### src/rtl/aes_adapter_pkg.sv
// Shared types and constants for the AES stream adapter.
// Holds the sequencer state enum, the load/read word counts and the
// word-slice helpers used to serialise a 256-bit {pt, key} block.
package aes_adapter_pkg;

  localparam int unsigned WORD_W     = 32;
  localparam int unsigned BLOCK_W    = 128;
  localparam int unsigned LOAD_WORDS = 8;
  localparam int unsigned READ_WORDS = 4;
  localparam int unsigned LOAD_W     = LOAD_WORDS * WORD_W;
  localparam int unsigned IDX_W      = 3;

  // Final index of each multi-cycle state.
  localparam logic [IDX_W-1:0] LOAD_LAST  = IDX_W'(LOAD_WORDS - 1);
  localparam logic [IDX_W-1:0] READ_LAST  = IDX_W'(READ_WORDS);
  localparam logic [IDX_W-1:0] ABORT_LAST = IDX_W'(1);

  typedef enum logic [2:0] {
    ST_IDLE      = 3'd0,
    ST_LOAD      = 3'd1,
    ST_WAIT_DONE = 3'd2,
    ST_READ      = 3'd3,
    ST_OUT_HOLD  = 3'd4,
    ST_ABORT     = 3'd5
  } state_e;

  // Word idx of a load block, most significant word first.
  function automatic logic [WORD_W-1:0] load_word(input logic [LOAD_W-1:0] blk,
                                                  input logic [IDX_W-1:0]  idx);
    return blk[(LOAD_WORDS - 1 - 32'(idx)) * WORD_W +: WORD_W];
  endfunction

endpackage

### src/rtl/aes_adapter_timeout.sv
// WAIT_DONE watchdog for the AES stream adapter (built only when
// AES_ADAPTER_TIMEOUT_EN is defined).
// Ports: clk, reset (sync, active-high), enable (count this cycle),
//        clear (restart count), expired (count has reached TIMEOUT_CYCLES).
module aes_adapter_timeout #(
  parameter int unsigned TIMEOUT_CYCLES = 256
) (
  input  logic clk,
  input  logic reset,
  input  logic enable,
  input  logic clear,
  output logic expired
);

  localparam int unsigned CNT_W = $clog2(TIMEOUT_CYCLES + 1);
  localparam logic [CNT_W-1:0] LIMIT = CNT_W'(TIMEOUT_CYCLES);

  logic [CNT_W-1:0] count;

  // Saturating counter; expired rises together with count reaching LIMIT.
  always_ff @(posedge clk) begin
    if (reset || clear) begin
      count   <= '0;
      expired <= 1'b0;
    end else if (enable && (count != LIMIT)) begin
      count   <= count + CNT_W'(1);
      expired <= ((count + CNT_W'(1)) == LIMIT);
    end
  end

endmodule

### src/rtl/aes_stream_adapter.sv
// Host-side sequencer feeding an AES core over its 32-bit word port.
// Accepts {pt, key} on in_valid/in_ready, loads 8 words into the core,
// waits for core_done, reads 4 ciphertext words and offers them on
// out_valid/out_ready with full backpressure.
// Ports: clk, reset (sync, active-high); in_valid/in_ready/in_pt/in_key;
//        out_valid/out_ready/out_ct; busy; error; core_* drive/observe the core.
// Optional watchdog: define AES_ADAPTER_TIMEOUT_EN to abort a stuck WAIT_DONE
// after TIMEOUT_CYCLES cycles; otherwise error is tied low.
module aes_stream_adapter
  import aes_adapter_pkg::*;
#(
  parameter int unsigned TIMEOUT_CYCLES = 256
) (
  input  logic                clk,
  input  logic                reset,
  input  logic                in_valid,
  output logic                in_ready,
  input  logic [BLOCK_W-1:0]  in_pt,
  input  logic [BLOCK_W-1:0]  in_key,
  output logic                out_valid,
  input  logic                out_ready,
  output logic [BLOCK_W-1:0]  out_ct,
  output logic                busy,
  output logic                error,
  output logic                core_reset_n,
  output logic                core_start_n,
  output logic                core_start_read_n,
  output logic [WORD_W-1:0]   core_dword_in,
  input  logic [WORD_W-1:0]   core_dword_out,
  input  logic                core_done
);

  state_e             state, state_next;
  logic [IDX_W-1:0]   idx, idx_next;
  logic [LOAD_W-1:0]  blk;
  logic [LOAD_W-1:0]  load_src;
  logic               accept;

  logic               in_ready_next, out_valid_next, busy_next, error_next;
  logic               core_reset_n_next, core_start_n_next, core_start_read_n_next;
  logic [WORD_W-1:0]  core_dword_in_next;

  assign accept = in_valid && in_ready;

  // Word 0 goes out on the accept edge, before blk has captured the inputs.
  assign load_src = (state == ST_IDLE) ? {in_pt, in_key} : blk;

`ifdef AES_ADAPTER_TIMEOUT_EN
  logic timer_enable, timer_clear, timer_expired;
  assign timer_enable = (state_next == ST_WAIT_DONE);
  assign timer_clear  = (state == ST_IDLE);

  aes_adapter_timeout #(
    .TIMEOUT_CYCLES(TIMEOUT_CYCLES)
  ) u_timeout (
    .clk     (clk),
    .reset   (reset),
    .enable  (timer_enable),
    .clear   (timer_clear),
    .expired (timer_expired)
  );
`else
  logic [31:0] timeout_unused;
  assign timeout_unused = 32'(TIMEOUT_CYCLES);
`endif

  // State register plus registered outputs.
  always_ff @(posedge clk) begin
    if (reset) begin
      state             <= ST_IDLE;
      idx               <= '0;
      in_ready          <= 1'b0;
      out_valid         <= 1'b0;
      busy              <= 1'b0;
      error             <= 1'b0;
      core_reset_n      <= 1'b0;
      core_start_n      <= 1'b1;
      core_start_read_n <= 1'b1;
      core_dword_in     <= '0;
    end else begin
      state             <= state_next;
      idx               <= idx_next;
      in_ready          <= in_ready_next;
      out_valid         <= out_valid_next;
      busy              <= busy_next;
      error             <= error_next;
      core_reset_n      <= core_reset_n_next;
      core_start_n      <= core_start_n_next;
      core_start_read_n <= core_start_read_n_next;
      core_dword_in     <= core_dword_in_next;
    end
  end

  // Next-state logic.
  always_comb begin
    state_next = state;
    idx_next   = idx;
    case (state)
      ST_IDLE: begin
        if (accept) begin
          state_next = ST_LOAD;
          idx_next   = '0;
        end
      end
      ST_LOAD: begin
        if (idx == LOAD_LAST) begin
          state_next = ST_WAIT_DONE;
          idx_next   = '0;
        end else begin
          idx_next = idx + IDX_W'(1);
        end
      end
      ST_WAIT_DONE: begin
        // idx==0 marks the first cycle, where a stale done is ignored.
        idx_next = IDX_W'(1);
        if ((idx != '0) && core_done) begin
          state_next = ST_READ;
          idx_next   = '0;
        end
`ifdef AES_ADAPTER_TIMEOUT_EN
        else if (timer_expired) begin
          state_next = ST_ABORT;
          idx_next   = '0;
        end
`endif
      end
      ST_READ: begin
        if (idx == READ_LAST) begin
          state_next = ST_OUT_HOLD;
          idx_next   = '0;
        end else begin
          idx_next = idx + IDX_W'(1);
        end
      end
      ST_OUT_HOLD: begin
        if (out_ready) begin
          state_next = ST_IDLE;
        end
      end
`ifdef AES_ADAPTER_TIMEOUT_EN
      ST_ABORT: begin
        if (idx == ABORT_LAST) begin
          state_next = ST_IDLE;
          idx_next   = '0;
        end else begin
          idx_next = idx + IDX_W'(1);
        end
      end
`endif
      default: begin
        state_next = ST_IDLE;
        idx_next   = '0;
      end
    endcase
  end

  // Output decode from the upcoming state so every port is a flop.
  always_comb begin
    in_ready_next          = (state_next == ST_IDLE);
    busy_next              = (state_next != ST_IDLE);
    out_valid_next         = (state_next == ST_OUT_HOLD);
    core_reset_n_next      = 1'b1;
    core_start_n_next      = !((state_next == ST_LOAD) && (idx_next == '0));
    core_start_read_n_next = !((state_next == ST_READ) && (idx_next == '0));
    core_dword_in_next     = '0;
    error_next             = 1'b0;
    if (state_next == ST_LOAD) begin
      core_dword_in_next = load_word(load_src, idx_next);
    end
`ifdef AES_ADAPTER_TIMEOUT_EN
    error_next = accept ? 1'b0 : error;
    if (state_next == ST_ABORT) begin
      error_next        = 1'b1;
      core_reset_n_next = 1'b0;
    end
`endif
  end

  // Block latch and ciphertext assembly; READ idx 1..4 fills words 0..3.
  always_ff @(posedge clk) begin
    if (reset) begin
      blk    <= '0;
      out_ct <= '0;
    end else begin
      if (accept) begin
        blk <= {in_pt, in_key};
      end
      if ((state == ST_READ) && (idx != '0)) begin
        out_ct[(READ_WORDS - 32'(idx)) * WORD_W +: WORD_W] <= core_dword_out;
      end
    end
  end

endmodule

### config.mk
export PLATFORM = asap7
export DESIGN_NAME = aes_stream_adapter
export DESIGN_NICKNAME = d
export VERILOG_FILES = /design/src/rtl/aes_adapter_pkg.sv /design/src/rtl/aes_adapter_timeout.sv /design/src/rtl/aes_stream_adapter.sv
export SDC_FILE = /design/constraint.sdc
export NUM_CORES = 1
export LEC_CHECK = 0
export BUFFER_PORTS_ARGS = -buffer_cell BUFx2_ASAP7_75t_R
export CAP_MARGIN = 10
export CORE_MARGIN = 1
export CORE_UTILIZATION = 57
export CORNER = BC
export DETAILED_ROUTE_END_ITERATION = 16
export PLACE_DENSITY_LB_ADDON = 0.05
export SLEW_MARGIN = 30
export SYNTH_ARGS = -nofsm -noshare
export SYNTH_HDL_FRONTEND = slang
export SYNTH_HIERARCHICAL = 1
export SYNTH_MINIMUM_KEEP_SIZE = 0
export SYNTH_SLANG_ARGS = --single-unit
### constraint.sdc
# times in ps, capacitances in fF
create_clock -name clk -period 270 [get_ports clk]
set_input_delay 54 -clock clk [delete_from_list [all_inputs] [get_ports clk]]
set_output_delay 54 -clock clk [all_outputs]
set_load 0.5 [all_outputs]
### asap7_excerpts/config.mk
# Some lines of asap7/config.mk
# The design's config.mk overrides what is set with ?=.
export DONT_USE_CELLS          = *x1p*_ASAP7* *xp*_ASAP7*
export DONT_USE_CELLS          += SDF* ICG*
export IO_PLACER_H             ?= M4
export IO_PLACER_V             ?= M5
export PLACE_DENSITY ?= 0.60
export MIN_ROUTING_LAYER       ?= M2
export MIN_CLK_ROUTING_LAYER   ?= M4
export MAX_ROUTING_LAYER       ?= M7
### asap7_excerpts/tech.lef
# Some lines of asap7/lef/asap7_tech_1x_201209.lef
LAYER M2
  TYPE ROUTING ;
  DIRECTION HORIZONTAL ;
  WIDTH 0.018 ;
  PITCH 0.045 0.036 ;
END M2
LAYER M3
  TYPE ROUTING ;
  DIRECTION VERTICAL ;
  PITCH 0.036 ;
  WIDTH 0.018 ;
END M3
LAYER M4
  TYPE ROUTING ;
  DIRECTION HORIZONTAL ;
  PITCH 0.048 ;
  WIDTH 0.024 ;
END M4
LAYER M5
  TYPE ROUTING ;
  DIRECTION VERTICAL ;
  PITCH 0.048 ;
  WIDTH 0.024 ;
END M5
LAYER M6
  TYPE ROUTING ;
  DIRECTION HORIZONTAL ;
  PITCH 0.064 ;
  WIDTH 0.032 ;
END M6
LAYER M7
  TYPE ROUTING ;
  DIRECTION VERTICAL ;
  PITCH 0.064 ;
  WIDTH 0.032 ;
  TYPE ROUTING ;
  DIRECTION VERTICAL ;
END M7
# Some lines of asap7/lef/asap7sc7p5t_28_R_1x_220121a.lef
SITE asap7sc7p5t
  CLASS CORE ;
  SIZE 0.054 BY 0.270 ;
END asap7sc7p5t
### asap7_excerpts/setRC.tcl
# Some lines of asap7/setRC.tcl
# Resistance in kohm and capacitance in fF, per um of wire. Final timing uses extracted values instead.
set_layer_rc -layer M2 -resistance 4.62311E-02 -capacitance 1.84542E-01
set_layer_rc -layer M3 -resistance 3.63251E-02 -capacitance 1.53955E-01
set_layer_rc -layer M4 -resistance 2.03083E-02 -capacitance 1.89434E-01
set_layer_rc -layer M5 -resistance 1.93005E-02 -capacitance 1.71593E-01
set_layer_rc -layer M6 -resistance 1.18619E-02 -capacitance 1.76146E-01
set_layer_rc -layer M7 -resistance 1.25311E-02 -capacitance 1.47030E-01
set_wire_rc -signal -resistance 3.23151E-02 -capacitance 1.73323E-01
set_wire_rc -clock -resistance 5.13971E-02 -capacitance 1.44549E-01
### asap7_excerpts/cells.lib
/* Parts of the Liberty data used for synthesis and timing (excerpt, values as in the source).
   Cells: for some kinds of gate, the type with the most total area after synthesis of run 1. It
   also covers part of the worst setup path after layout of run 1. Some of that path's arcs have
   their delay table, with only the index points near the path's slews and loads. Units and nominal
   conditions, the same in each file, are given once. Other cells, attributes and tables are
   omitted. */
/* asap7/lib/NLDM/asap7sc7p5t_AO_RVT_FF_nldm_211120.lib.gz */
library (asap7sc7p5t_AO_RVT_FF_nldm_211120) {
  delay_model : table_lookup;
  capacitive_load_unit (1,ff);
  leakage_power_unit : "1pW";
  time_unit : "1ps";
  voltage_unit : "1V";
  nom_temperature : 0;
  nom_voltage : 0.77;
  operating_conditions (PVT_0P77V_0C) {
    process : 1;
    temperature : 0;
    voltage : 0.77;
  }
  lu_table_template (delay_template_7x7_x1) {
    variable_1 : input_net_transition;
    variable_2 : total_output_net_capacitance;
  }
  cell (AO21x1_ASAP7_75t_R) {
    area : 0.08748;
    pin (Y) {
      direction : output;
      function : "(A1 * A2) + (B)";
      timing () {
        related_pin : "A1";
        timing_sense : positive_unate;
        timing_type : combinational;
        cell_fall (delay_template_7x7_x1) {
          index_1 ("10, 20, 40");
          index_2 ("1.44, 2.88, 5.76");
          values ( \
            "17.9323, 21.7202, 28.649", \
            "20.8265, 24.6215, 31.5558", \
            "25.0844, 28.9883, 36.0342" \
          );
        }
      }
    }
    pin (A1) {
      direction : input;
      capacitance : 0.620008;
    }
    pin (A2) {
      direction : input;
      capacitance : 0.634173;
    }
    pin (B) {
      direction : input;
      capacitance : 0.634463;
    }
  }
}
/* asap7/lib/NLDM/asap7sc7p5t_INVBUF_RVT_FF_nldm_220122.lib.gz */
library (asap7sc7p5t_INVBUF_RVT_FF_nldm_211120) {
  lu_table_template (delay_template_7x7_x1) {
    variable_1 : input_net_transition;
    variable_2 : total_output_net_capacitance;
  }
  cell (BUFx3_ASAP7_75t_R) {
    area : 0.08748;
    pin (Y) {
      direction : output;
      function : "A";
      timing () {
        related_pin : "A";
        timing_sense : positive_unate;
        timing_type : combinational;
        cell_rise (delay_template_7x7_x1) {
          index_1 ("10, 20, 40");
          index_2 ("5.76, 11.52, 23.04");
          values ( \
            "17.6644, 22.9715, 33.2555", \
            "20.3944, 25.6585, 35.9459", \
            "24.0605, 29.4169, 39.6587" \
          );
        }
      }
    }
    pin (A) {
      direction : input;
      capacitance : 0.693513;
    }
  }
}
/* asap7/lib/NLDM/asap7sc7p5t_OA_RVT_FF_nldm_211120.lib.gz */
library (asap7sc7p5t_OA_RVT_FF_nldm_211120) {
  cell (OA211x2_ASAP7_75t_R) {
    area : 0.11664;
    leakage_power () {
      value : 109.87;
    }
    pin (Y) {
      direction : output;
      function : "(A1 * B * C) + (A2 * B * C)";
    }
    pin (A1) {
      direction : input;
      capacitance : 0.541166;
    }
    pin (A2) {
      direction : input;
      capacitance : 0.570419;
    }
    pin (B) {
      direction : input;
      capacitance : 0.437017;
    }
    pin (C) {
      direction : input;
      capacitance : 0.447261;
    }
  }
}
/* asap7/lib/NLDM/asap7sc7p5t_SIMPLE_RVT_FF_nldm_211120.lib.gz */
library (asap7sc7p5t_SIMPLE_RVT_FF_nldm_250407) {
  lu_table_template (delay_template_7x7) {
    variable_1 : input_net_transition;
    variable_2 : total_output_net_capacitance;
  }
  cell (AND3x1_ASAP7_75t_R) {
    area : 0.08748;
    pin (Y) {
      direction : output;
      function : "(A * B * C)";
      timing () {
        related_pin : "A";
        timing_sense : positive_unate;
        timing_type : combinational;
        cell_rise (delay_template_7x7) {
          index_1 ("10, 20");
          index_2 ("1.44, 2.88, 5.76");
          values ( \
            "19.9042, 24.3472, 32.3537", \
            "22.4517, 26.9087, 34.9106" \
          );
        }
      }
    }
    pin (A) {
      direction : input;
      capacitance : 0.653322;
    }
    pin (B) {
      direction : input;
      capacitance : 0.612447;
    }
    pin (C) {
      direction : input;
      capacitance : 0.645417;
    }
  }
  cell (NAND2x1_ASAP7_75t_R) {
    area : 0.08748;
    cell_leakage_power : 73.0228;
    leakage_power () {
      value : 73.0228;
    }
    pin (Y) {
      direction : output;
      function : "(!A) + (!B)";
    }
    pin (A) {
      direction : input;
      capacitance : 1.07898;
    }
    pin (B) {
      direction : input;
      capacitance : 1.08055;
    }
  }
  cell (OR3x1_ASAP7_75t_R) {
    area : 0.08748;
    pin (Y) {
      direction : output;
      function : "(A) + (B) + (C)";
      timing () {
        related_pin : "C";
        timing_sense : positive_unate;
        timing_type : combinational;
        cell_fall (delay_template_7x7) {
          index_1 ("5, 10, 20");
          index_2 ("2.88, 5.76");
          values ( \
            "26.5745, 33.9556", \
            "27.4568, 34.8433", \
            "29.1497, 36.5426" \
          );
        }
      }
    }
    pin (A) {
      direction : input;
      capacitance : 0.653695;
    }
    pin (B) {
      direction : input;
      capacitance : 0.613187;
    }
    pin (C) {
      direction : input;
      capacitance : 0.646268;
    }
  }
}
/* asap7/lib/NLDM/asap7sc7p5t_SEQ_RVT_FF_nldm_220123.lib */
library (asap7sc7p5t_SEQ_RVT_FF_nldm_220123) {
  lu_table_template (delay_template_7x7) {
    variable_1 : input_net_transition;
    variable_2 : total_output_net_capacitance;
  }
  cell (DFFHQNx1_ASAP7_75t_R) {
    area : 0.2916;
    leakage_power () {
      value : 150.698;
    }
    pin (QN) {
      direction : output;
      function : "IQN";
      timing () {
        related_pin : "CLK";
        timing_sense : non_unate;
        timing_type : rising_edge;
        cell_rise (delay_template_7x7) {
          index_1 ("10, 20");
          index_2 ("1.44, 2.88, 5.76, 11.52");
          values ( \
            "38.6193, 44.0722, 53.2093, 69.1807", \
            "41.225, 46.6707, 55.7888, 71.7458" \
          );
        }
      }
    }
    pin (CLK) {
      direction : input;
      capacitance : 0.52201;
    }
    pin (D) {
      direction : input;
      capacitance : 0.62135;
    }
    ff (IQN,IQNN) {
      clocked_on : "CLK";
      next_state : "!D";
    }
  }
}
* Word-level counts from Yosys, hierarchy flattened
Index checks and enable logic that the tools add are counted.
** Storage, ports and cells
- Register bits :: 428
- Output and inout port bits :: 167
- RAM bits :: 0
- Logic and storage cells :: 55
- Input port bits :: 293
- ROM bits :: 0
- Bits in latches :: 0
- Memories kept :: 0
** Cells by class
- Reductions and logical operators :: 13
- Add/subtract/negate cells :: 4
- Divide/modulo/power cells :: 0
- Eq/ne operators :: 9
- $mul :: 0
- Multiplexer cells :: 14
- Bitwise logic cells :: 1
- Magnitude comparators :: 0
- Shift-type cells :: 3
** Operators by type and width (count)
- $mux W256 :: 1
- $shiftx A256 B33 Y32 :: 1
- $bwmux W128 :: 1
- $shift A32 B34 Y128 const A :: 1
- $shiftx A32 B34 Y128 :: 1
- $neg A32 Y34 :: 1
- $pmux W3 S5 :: 2
- $mux W3 :: 8
- $eq A3 B3 Y1 const B :: 4
- $eq A3 B2 Y1 const B :: 3
- $logic_not A3 Y1 :: 3
- $sub A3 B3 Y4 const A :: 2
- $eq A3 B1 Y1 const B :: 2
- $reduce_bool A3 Y1 :: 2
- $logic_and A1 B1 Y1 :: 5
- $add A3 B1 Y3 const B :: 1
- $logic_not A1 Y1 :: 2
- $mux W1 :: 2
- $reduce_or A2 Y1 :: 1
- $not A1 Y1 :: 1

* Logic depth before layout (Yosys ltp)
Gate-level depths: netlist of run 1.
- Depth after elaboration :: 7
- Mapped depth :: 10
- Mapped depth without buffers :: 7

* Worst setup path before layout of run 1
Ideal clock, no wire load.
- Path type :: reg-to-reg
- From :: register state[0]
- To :: register core_dword_in[28]
- Setup time :: 9.4 ps
- Cell stages (with the launch flop) :: 10
- Arrival time :: 233.6 ps
- Path buffers :: 2
- Slack :: 27.0 ps
- Clock period less this slack :: 243.0 ps
- Required time :: 260.6 ps
- Cell sequence :: DFFHQNx1 > BUFx3 > AND2x4 > OA31x2 > AOI221x1 > BUFx2 > OA211x2 > AO21x1 > OA21x2 > AO32x1
** On the way
- Cells in the longest elaborated chain, start to end :: 5
- Elaborated cells on any way between the ends :: 18
- Those cells by class :: add/sub: 1; eq/ne: 5; shift: 1; mux: 8; bitwise: 1; reduce/logical: 2
** Ends and longest elaborated chain
- start: declaration :: RTL line aes_stream_adapter.sv:33 : state_e state, state_next;
- start signal: assignment :: RTL line aes_stream_adapter.sv:81 : state <= state_next;
- branches (longest 5 deep; another with $sub A3 B3 Y4)
- end signal: assignment :: RTL line aes_stream_adapter.sv:90 : core_dword_in <= core_dword_in_next;
- end: declaration :: RTL line aes_stream_adapter.sv:28 : output logic [WORD_W-1:0] core_dword_in,
Several ways; the timed one is not identified.
A chain may end at the register's enable or synchronous reset.

* Use of the excerpt's cells after synthesis of run 1
** Cells by type
- DFFHQNx1 :: count 427, total area 124.513 µm²
- OA211x2 :: count 631, total area 73.600 µm²
- NAND2x1 :: count 649, total area 56.775 µm²
- OR3x1 :: count 86, total area 7.523 µm²
- AO21x1 :: count 36, total area 3.149 µm²
- AND3x1 :: count 25, total area 2.187 µm²
- BUFx3 :: count 9, total area 0.787 µm²
- other types (21) :: count 484, total area 34.278 µm²
- total :: count 2347, total area 302.812 µm²

* Cell delays on the worst setup path of the routed design of run 1
With extracted wires. A load is pins plus wire; the timer also models wire resistance, so a delay can differ from the table's value at that load.
** Launch
- Path type :: reg-to-reg
- Launch clock arrival :: 69.2 ps
** Arc by arc
- DFFHQNx1 :: arc CLK -> QN, transitions rise -> rise, input wire delay 0.0 ps, slew at the input 13.3 ps, fanout 4, load 4.70 fF, cell delay 50.5 ps, output arrival 119.7 ps
- BUFx3 :: arc A -> Y, transitions rise -> rise, input wire delay 0.3 ps, slew at the input 37.6 ps, fanout 6, load 6.23 fF, cell delay 23.8 ps, output arrival 143.8 ps
- AND3x1 :: arc A -> Y, transitions rise -> rise, input wire delay 0.6 ps, slew at the input 16.7 ps, fanout 2, load 1.80 fF, cell delay 22.6 ps, output arrival 167.0 ps
- AOI221x1 :: arc B2 -> Y, transitions rise -> fall, input wire delay 0.2 ps, slew at the input 15.7 ps, fanout 2, load 3.55 fF, cell delay 23.5 ps, output arrival 190.7 ps
- BUFx6f :: arc A -> Y, transitions fall -> fall, input wire delay 0.8 ps, slew at the input 43.7 ps, fanout 38, load 26.86 fF, cell delay 29.8 ps, output arrival 221.3 ps
- OA211x2 :: arc B -> Y, transitions fall -> fall, input wire delay 4.6 ps, slew at the input 33.1 ps, fanout 1, load 0.70 fF, cell delay 33.4 ps, output arrival 259.3 ps
- OR3x1 :: arc C -> Y, transitions fall -> fall, input wire delay 0.1 ps, slew at the input 9.3 ps, fanout 1, load 3.41 fF, cell delay 28.2 ps, output arrival 287.5 ps
- AO21x1 :: arc A1 -> Y, transitions fall -> fall, input wire delay 1.2 ps, slew at the input 23.6 ps, fanout 1, load 3.54 fF, cell delay 26.6 ps, output arrival 315.4 ps
- AND3x1 :: arc B -> Y, transitions fall -> fall, input wire delay 1.0 ps, slew at the input 22.5 ps, fanout 1, load 0.69 fF, cell delay 15.5 ps, output arrival 331.9 ps
** At the end point
- Arrival time :: 331.9 ps
- Required time :: 335.7 ps
- Slack :: 3.8 ps

==> results of run 1 <==
==> synth_stat cells, drive strengths merged (2+ instances only) <==
cell type  number
OR3            86
OA33           22
OA211         631
OR4             3
INV           174
AO21           36
BUF           235
NAND2         649
OA31            2
AO32           11
AND2            8
NOR2            5
DFFHQN        427
AND3           27
OA21           22
==> where the power goes <==
group / leakage [nW] / switching [mW] / internal, mW / total, mW
registers: 69.7 / 0.115 / 2.59 / 2.70
logic: 161 / 0.652 / 0.715 / 1.37
clock network: 8.93 / 0.862 / 0.913 / 1.77
==> flip-flops by register name, indices dropped and copies added (netlist names) <==
register,flops
blk,256
out_ct,128
core_dword_in,32
idx,3
state,2
busy,1
core_reset_n,1
core_start_n,1
core_start_read_n,1
in_ready,1
out_valid,1
==> how the worst max path moves through the flow <==
stage / depth (start not counted) / startpoint / endpoint
floorplan: 9 / state[0] / core_dword_in[28]
global route: 8 / state[0] / core_dword_in[16]
global placement: 10 / in_valid / core_dword_in[22]
finish: 8 / out_valid / core_dword_in[18]
detailed placement: 10 / in_valid / core_dword_in[22]
CTS: 8 / state[0] / core_dword_in[16]
==> metrics by stage <==
stage / worst slack (ps) / hold WS (ps)
after floorplan: 27.0 / 55.5
after global placement: 6.86 / 56.4
after detailed placement: 7.02 / 56.1
after CTS: 6.25 / 0.00258
after global routing: 1.42 / 0.00996
final: 3.83 / 0.0275
==> per-layer routing <==
layer | up-vias | part of all wire [%]
M1 | 9082 | -
M7 | - | 0.012
M5 | 4 | 4.2
M3 | 1864 | 48
M4 | 340 | 14
M2 | 13200 | 34
M6 | 2 | 0
==> layout make-up <==
class	count	area [um^2]
clock inverters	7	0.539
repair buffers	640	51.4
flip-flops and latches	427	125
clock buffers	34	8.72
multi-input cells	1510	154
fillers	2752	177
well taps	170	4.96
tie cells	1	0.0437
inverters	174	7.67
==> timing repair <==
action,CTS,global route
setup buffers,0,1
gates resized for setup,0,1
endpoints found under the setup margin,0,7
hold buffers,53,35
hold endpoints to repair,55,35
==> cells by family after synthesis <==
logic type      Yosys count  share of synthesized area [%]
compound gates          728                           27.9
other cells               1                         0.0144
buf+inv                 409                           8.22
flops                   427                           41.1
simple gates            781                           22.7
xor+xnor                  1                         0.0530
==> impl_metrics.yaml, run 1 <==
hold_path:
  min_delay_worst_endpoint: "blk[161]"
  hp-start: "in_pt[33]"
  hold_depth: 2
  hold_path.class: "primary input to flop"
cts:
  clockBufferDepth: 3
  cts_made_buffers: 23
  cts_tree: "done"
  clk_pin_slew_worst_paths_ps: 19
  cts.sinks: 427
  insertion_delay_ps: 73
  htree_levels: 1
  cts.root.buffer_cell: "BUFx8"
yosys:
  async_flop_share_pct: 0
  ys_seq_elements: 427
  synth_top_flop_cell: "DFFHQNx1"
  synth_top_cell_area_share_pct: 41.1
  avgSynthCellArea_um2: 0.129
  seq_area_frac_synth_pct: 41.1
  syn_inst: 2347
  synth-warning-count: 32
  ys_top_cells_by_area: "DFFHQNx1 (41%), OA211x2 (24%), NAND2x1 (19%)"
  synth_area_leader_cell: "DFFHQNx1"
  synth.distinct_cells: 28
  netlist_area_um2: 303
  syn_nets: 2640
floorplanning:
  pin_count: 460
  dieArea_um2: 627
  initial_utilization_pct: 57.4
  rows: 85
  die_h_um: 25.0
  core_area_um2: 528
  die-width_um: 25.0
grt:
  grt_use_m4_pct: 5.80
  globalRoutem3Util_pct: 31.2
  gr-usage-all-layers_pct: 15.4
  top_usage_layer: "M2"
  grt_max_degree: 123
  grt_pass1_wl_um: 12200
  grt_pass1_vias: 21500
  grt_use_m2_pct: 34.6
  gr-total-overflow: 0
pwr:
  power_mw: 5.84
  cellPowerDensity_nw_per_um2: 16600
  ir_drop_mv: 5.96
  leakage_nw: 239
route:
  vias: 24500
  first_pass_iters: 4
  wl_m4_um: 1150
  drc: 0
  ant_nets: 0
  wl_m3_um: 4030
  wirelength_m2_um: 2900
  routed_wl_um: 8430
  drtIter0Drc: 871
  wl_per_cell_um: 2.85
  viasPerCell: 8.26
setup_path:
  critPathArrivalTime_ps: 332
  cpMaxStageDelayCell: "DFFHQNx1"
  cp_common_cell: "AND3x1"
  required_ps: 336
  crit_path_end_kind: "flop"
  crit_buf_inv: 2
  crit_path_start_kind: "flop"
  reg2reg_slack_ps: 4
  worstReg2RegEnd: "core_dword_in[18]"
  r2r_cells: 8
  crit_type: "flop to flop"
  path_cells: "BUFx3, AND3x1, AOI221x1, BUFx6f, OA211x2, OR3x1, AO21x1, AND3x1"
  crit_fanout: 38
  timing.rr.start: "out_valid"
  cpPeakStageDelay_ps: 51
  cp_top_family: "compound AO/OA/AOI/OAI gates"
placement:
  dpl.hpwl_um: 6240
  placed_area_um2: 336
  io_buffer_count: 458
  dpl.cell_count: 2833
  routabilityCongestion: 0.630
run:
  cap_violations: 0
sta:
  relSlewSlack_pct: 29.5
  fin_crit_sh_pct: 98.6
  final_hold_viol_count: 0
  layout_min_cycle_time_ps: 266
  finalSetupViolCount: 0
  fmax_ghz: 3.76
  rsz0062_at_grt: "false"
  finClkSkew_ps: 7.96
  maxSlewViolCount: 0
  fin_setup_tns_ps: 0
  worst_pin_slew_ps: 226
final_layout:
  diodes: 0
  final_cell_mix: "NAND2x1 (647), OA211x2 (631), BUFx2 (552)"
  nNetsFinal: 3070
  area_growth_pct: 16.0
  fin_area_um2: 351
  stdcell_count: 2963
  drive_above_1_share_pct: 49.4
  postLayoutCoreUtil_pct: 66.6
  final_common_cell: "NAND2x1"
outcome:
  outcome: "completed"
Power figures use the tool's default switching activity.
==> run 2: changes to the inputs <==
--- a/config.mk
+++ b/config.mk
@@ -5,10 +5,11 @@
 export SDC_FILE = /design/constraint.sdc
 export NUM_CORES = 1
 export LEC_CHECK = 0
+export ABC_CLOCK_PERIOD_IN_PS = 270
 export BUFFER_PORTS_ARGS = -buffer_cell BUFx2_ASAP7_75t_R
 export CAP_MARGIN = 10
 export CORE_MARGIN = 1
-export CORE_UTILIZATION = 57
+export CORE_UTILIZATION = 35
 export CORNER = BC
 export DETAILED_ROUTE_END_ITERATION = 16
 export PLACE_DENSITY_LB_ADDON = 0.05
==> run 2 against run 1 <==
Hold slack better by 4.2 ps. Die area is 57% higher. Largest cell class unchanged. Global-route usage is 3.7 points lower. The flow now finishes with violations (setup timing). Sequential power hardly changed. Critical path type unchanged. Clock skew is 3.1 ps higher. Cell area is 6.1% higher. Routed wire length is 19% higher.
==> impl_metrics.yaml, run 2 (synthesis gave the netlist of run 1 again) <==
sta:
  maxSlewViolCount: 0
  fin_setup_tns_ps: -8.42
  rsz0062_at_grt: "true"
  layout_min_cycle_time_ps: 276
  final_hold_viol_count: 0
  finalSetupViolCount: 3
  setup_slack_ps: -5.77
  fin_crit_sh_pct: 102
  timing.hold.ws_ps: 4.23
  fmax_ghz: 3.63
  finClkSkew_ps: 11.0
  worst_pin_slew_ps: 236
  relSlewSlack_pct: 26.3
route:
  routed_wl_um: 10100
  ant_nets: 0
  drc: 0
  viasPerCell: 7.84
  first_pass_iters: 4
  vias: 25600
  wl_per_cell_um: 3.08
  drtIter0Drc: 743
setup_path:
  crit_path_end_kind: "flop"
  required_ps: 336
  critPathArrivalTime_ps: 342
  crit_type: "flop to flop"
  crit_fanout: 38
  path_cells: "AND2x4, OA31x2, AO221x2, BUFx12f, OA211x2, OR3x1, AO21x1, AND3x1"
  cpPeakStageDelay_ps: 51
  crit_path_start_kind: "flop"
  cpMaxStageDelayCell: "DFFHQNx2"
final_layout:
  area_growth_pct: 23.1
  regArea_um2: 125
  fillers: 4414
  regMostFlops: "blk"
  stdcell_count: 3270
  drive_above_1_share_pct: 53.0
  final_cell_mix: "BUFx2 (730), NAND2x1 (647), OA211x2 (631)"
  multi_input_area_um2: 154
  reg_top3: "blk (256), out_ct (128), core_dword_in (32)"
  largest_reg_flops: 256
  nNetsFinal: 3274
  final_common_cell: "BUFx2"
  postLayoutCoreUtil_pct: 43.5
  diodes: 0
  fin_area_um2: 373
floorplanning:
  die_h_um: 31.4
  die-width_um: 31.4
  dieArea_um2: 987
  rows: 108
  pin_count: 460
  core_area_um2: 857
  initial_utilization_pct: 35.4
placement:
  dpl.cell_count: 2945
  placed_area_um2: 339
  routabilityCongestion: 0.584
  dpl_worst_slack_ps: -0.627
  io_buffer_count: 458
  dpl.hpwl_um: 7490
cts:
  cts.root.buffer_cell: "BUFx8"
  insertion_delay_ps: 79
  clk_pin_slew_worst_paths_ps: 14
  htree_levels: 1
  cts.sinks: 427
  clockBufferDepth: 3
  cts_made_buffers: 25
  cts_tree: "done"
grt:
  gr-total-overflow: 0
  grt_pass1_wl_um: 14400
  grt_pass1_vias: 22700
  gr-usage-all-layers_pct: 11.8
  grt_max_degree: 101
pwr:
  power_mw: 6.30
  leakage_nw: 254
  cellPowerDensity_nw_per_um2: 16900
  ir_drop_mv: 10.3
run:
  cap_violations: 0
outcome:
  violations: "setup timing"
  outcome: "finished with violations"
hold_path:
  hold_path.class: "primary input to flop"
## run 2: cell types whose count changed in the layout (fill, tap and decap cells not counted), sizes merged
| cell | delta |
|---|---|
| BUF | +207 |
| INV | -1 |
## run 2: cell type report
type | instances | area share (%)
multi-input cells | 1510 | 41.2
flip-flops and latches | 427 | 33.4
repair buffers | 842 | 18.0
clock buffers | 39 | 3.04
well taps | 271 | 2.12
inverters | 174 | 2.06
clock inverters | 6 | 0.152
tie cells | 1 | 0.0117
## run 2: worst paths after layout
path                            startpoint  slack (ps)                to  cells past startpoint
worst max register to register    state[0]          -6  core_dword_in[5]                      8
worst max-delay path              state[0]          -6  core_dword_in[5]                      8
worst min-delay path            in_key[22]           4           blk[22]                      2
worst min register to register   out_ct[7]          57         out_ct[7]                      2
## run 2: what timing repair did
action | CTS | global route
setup endpoints to repair | 1 | 21
gates resized for setup | 1 | 18
setup buffers | 0 | 9
gates cloned | 0 | 1
pin swaps | 0 | 8
hold buffers | 265 | 6
hold endpoints to repair | 362 | 6
## run 2: metal layers
metal / part of all wire [%] / wire, um / global-route usage (%)
M2: 42 / 4220 / 28.6
M7: 0 / 0 / 0
M4: 8.1 / 814 / 2.95
M6: 0 / 0 / 0
M5: 3.1 / 311 / 2.29
M3: 47 / 4730 / 23.4
## run 2: critical path: cells and delay by family (launching register included)
kind | cells | cell delay, ps
compound gates | 4 | 119
buf+inv | 1 | 22
flops | 1 | 51
simple gates | 3 | 55
## run 2: report_power, final
part	switching, mW	internal [mW]
Sequential	0.115	2.59
Clock	0.927	1.21
Combinational	0.683	0.779
Total	1.72	4.58
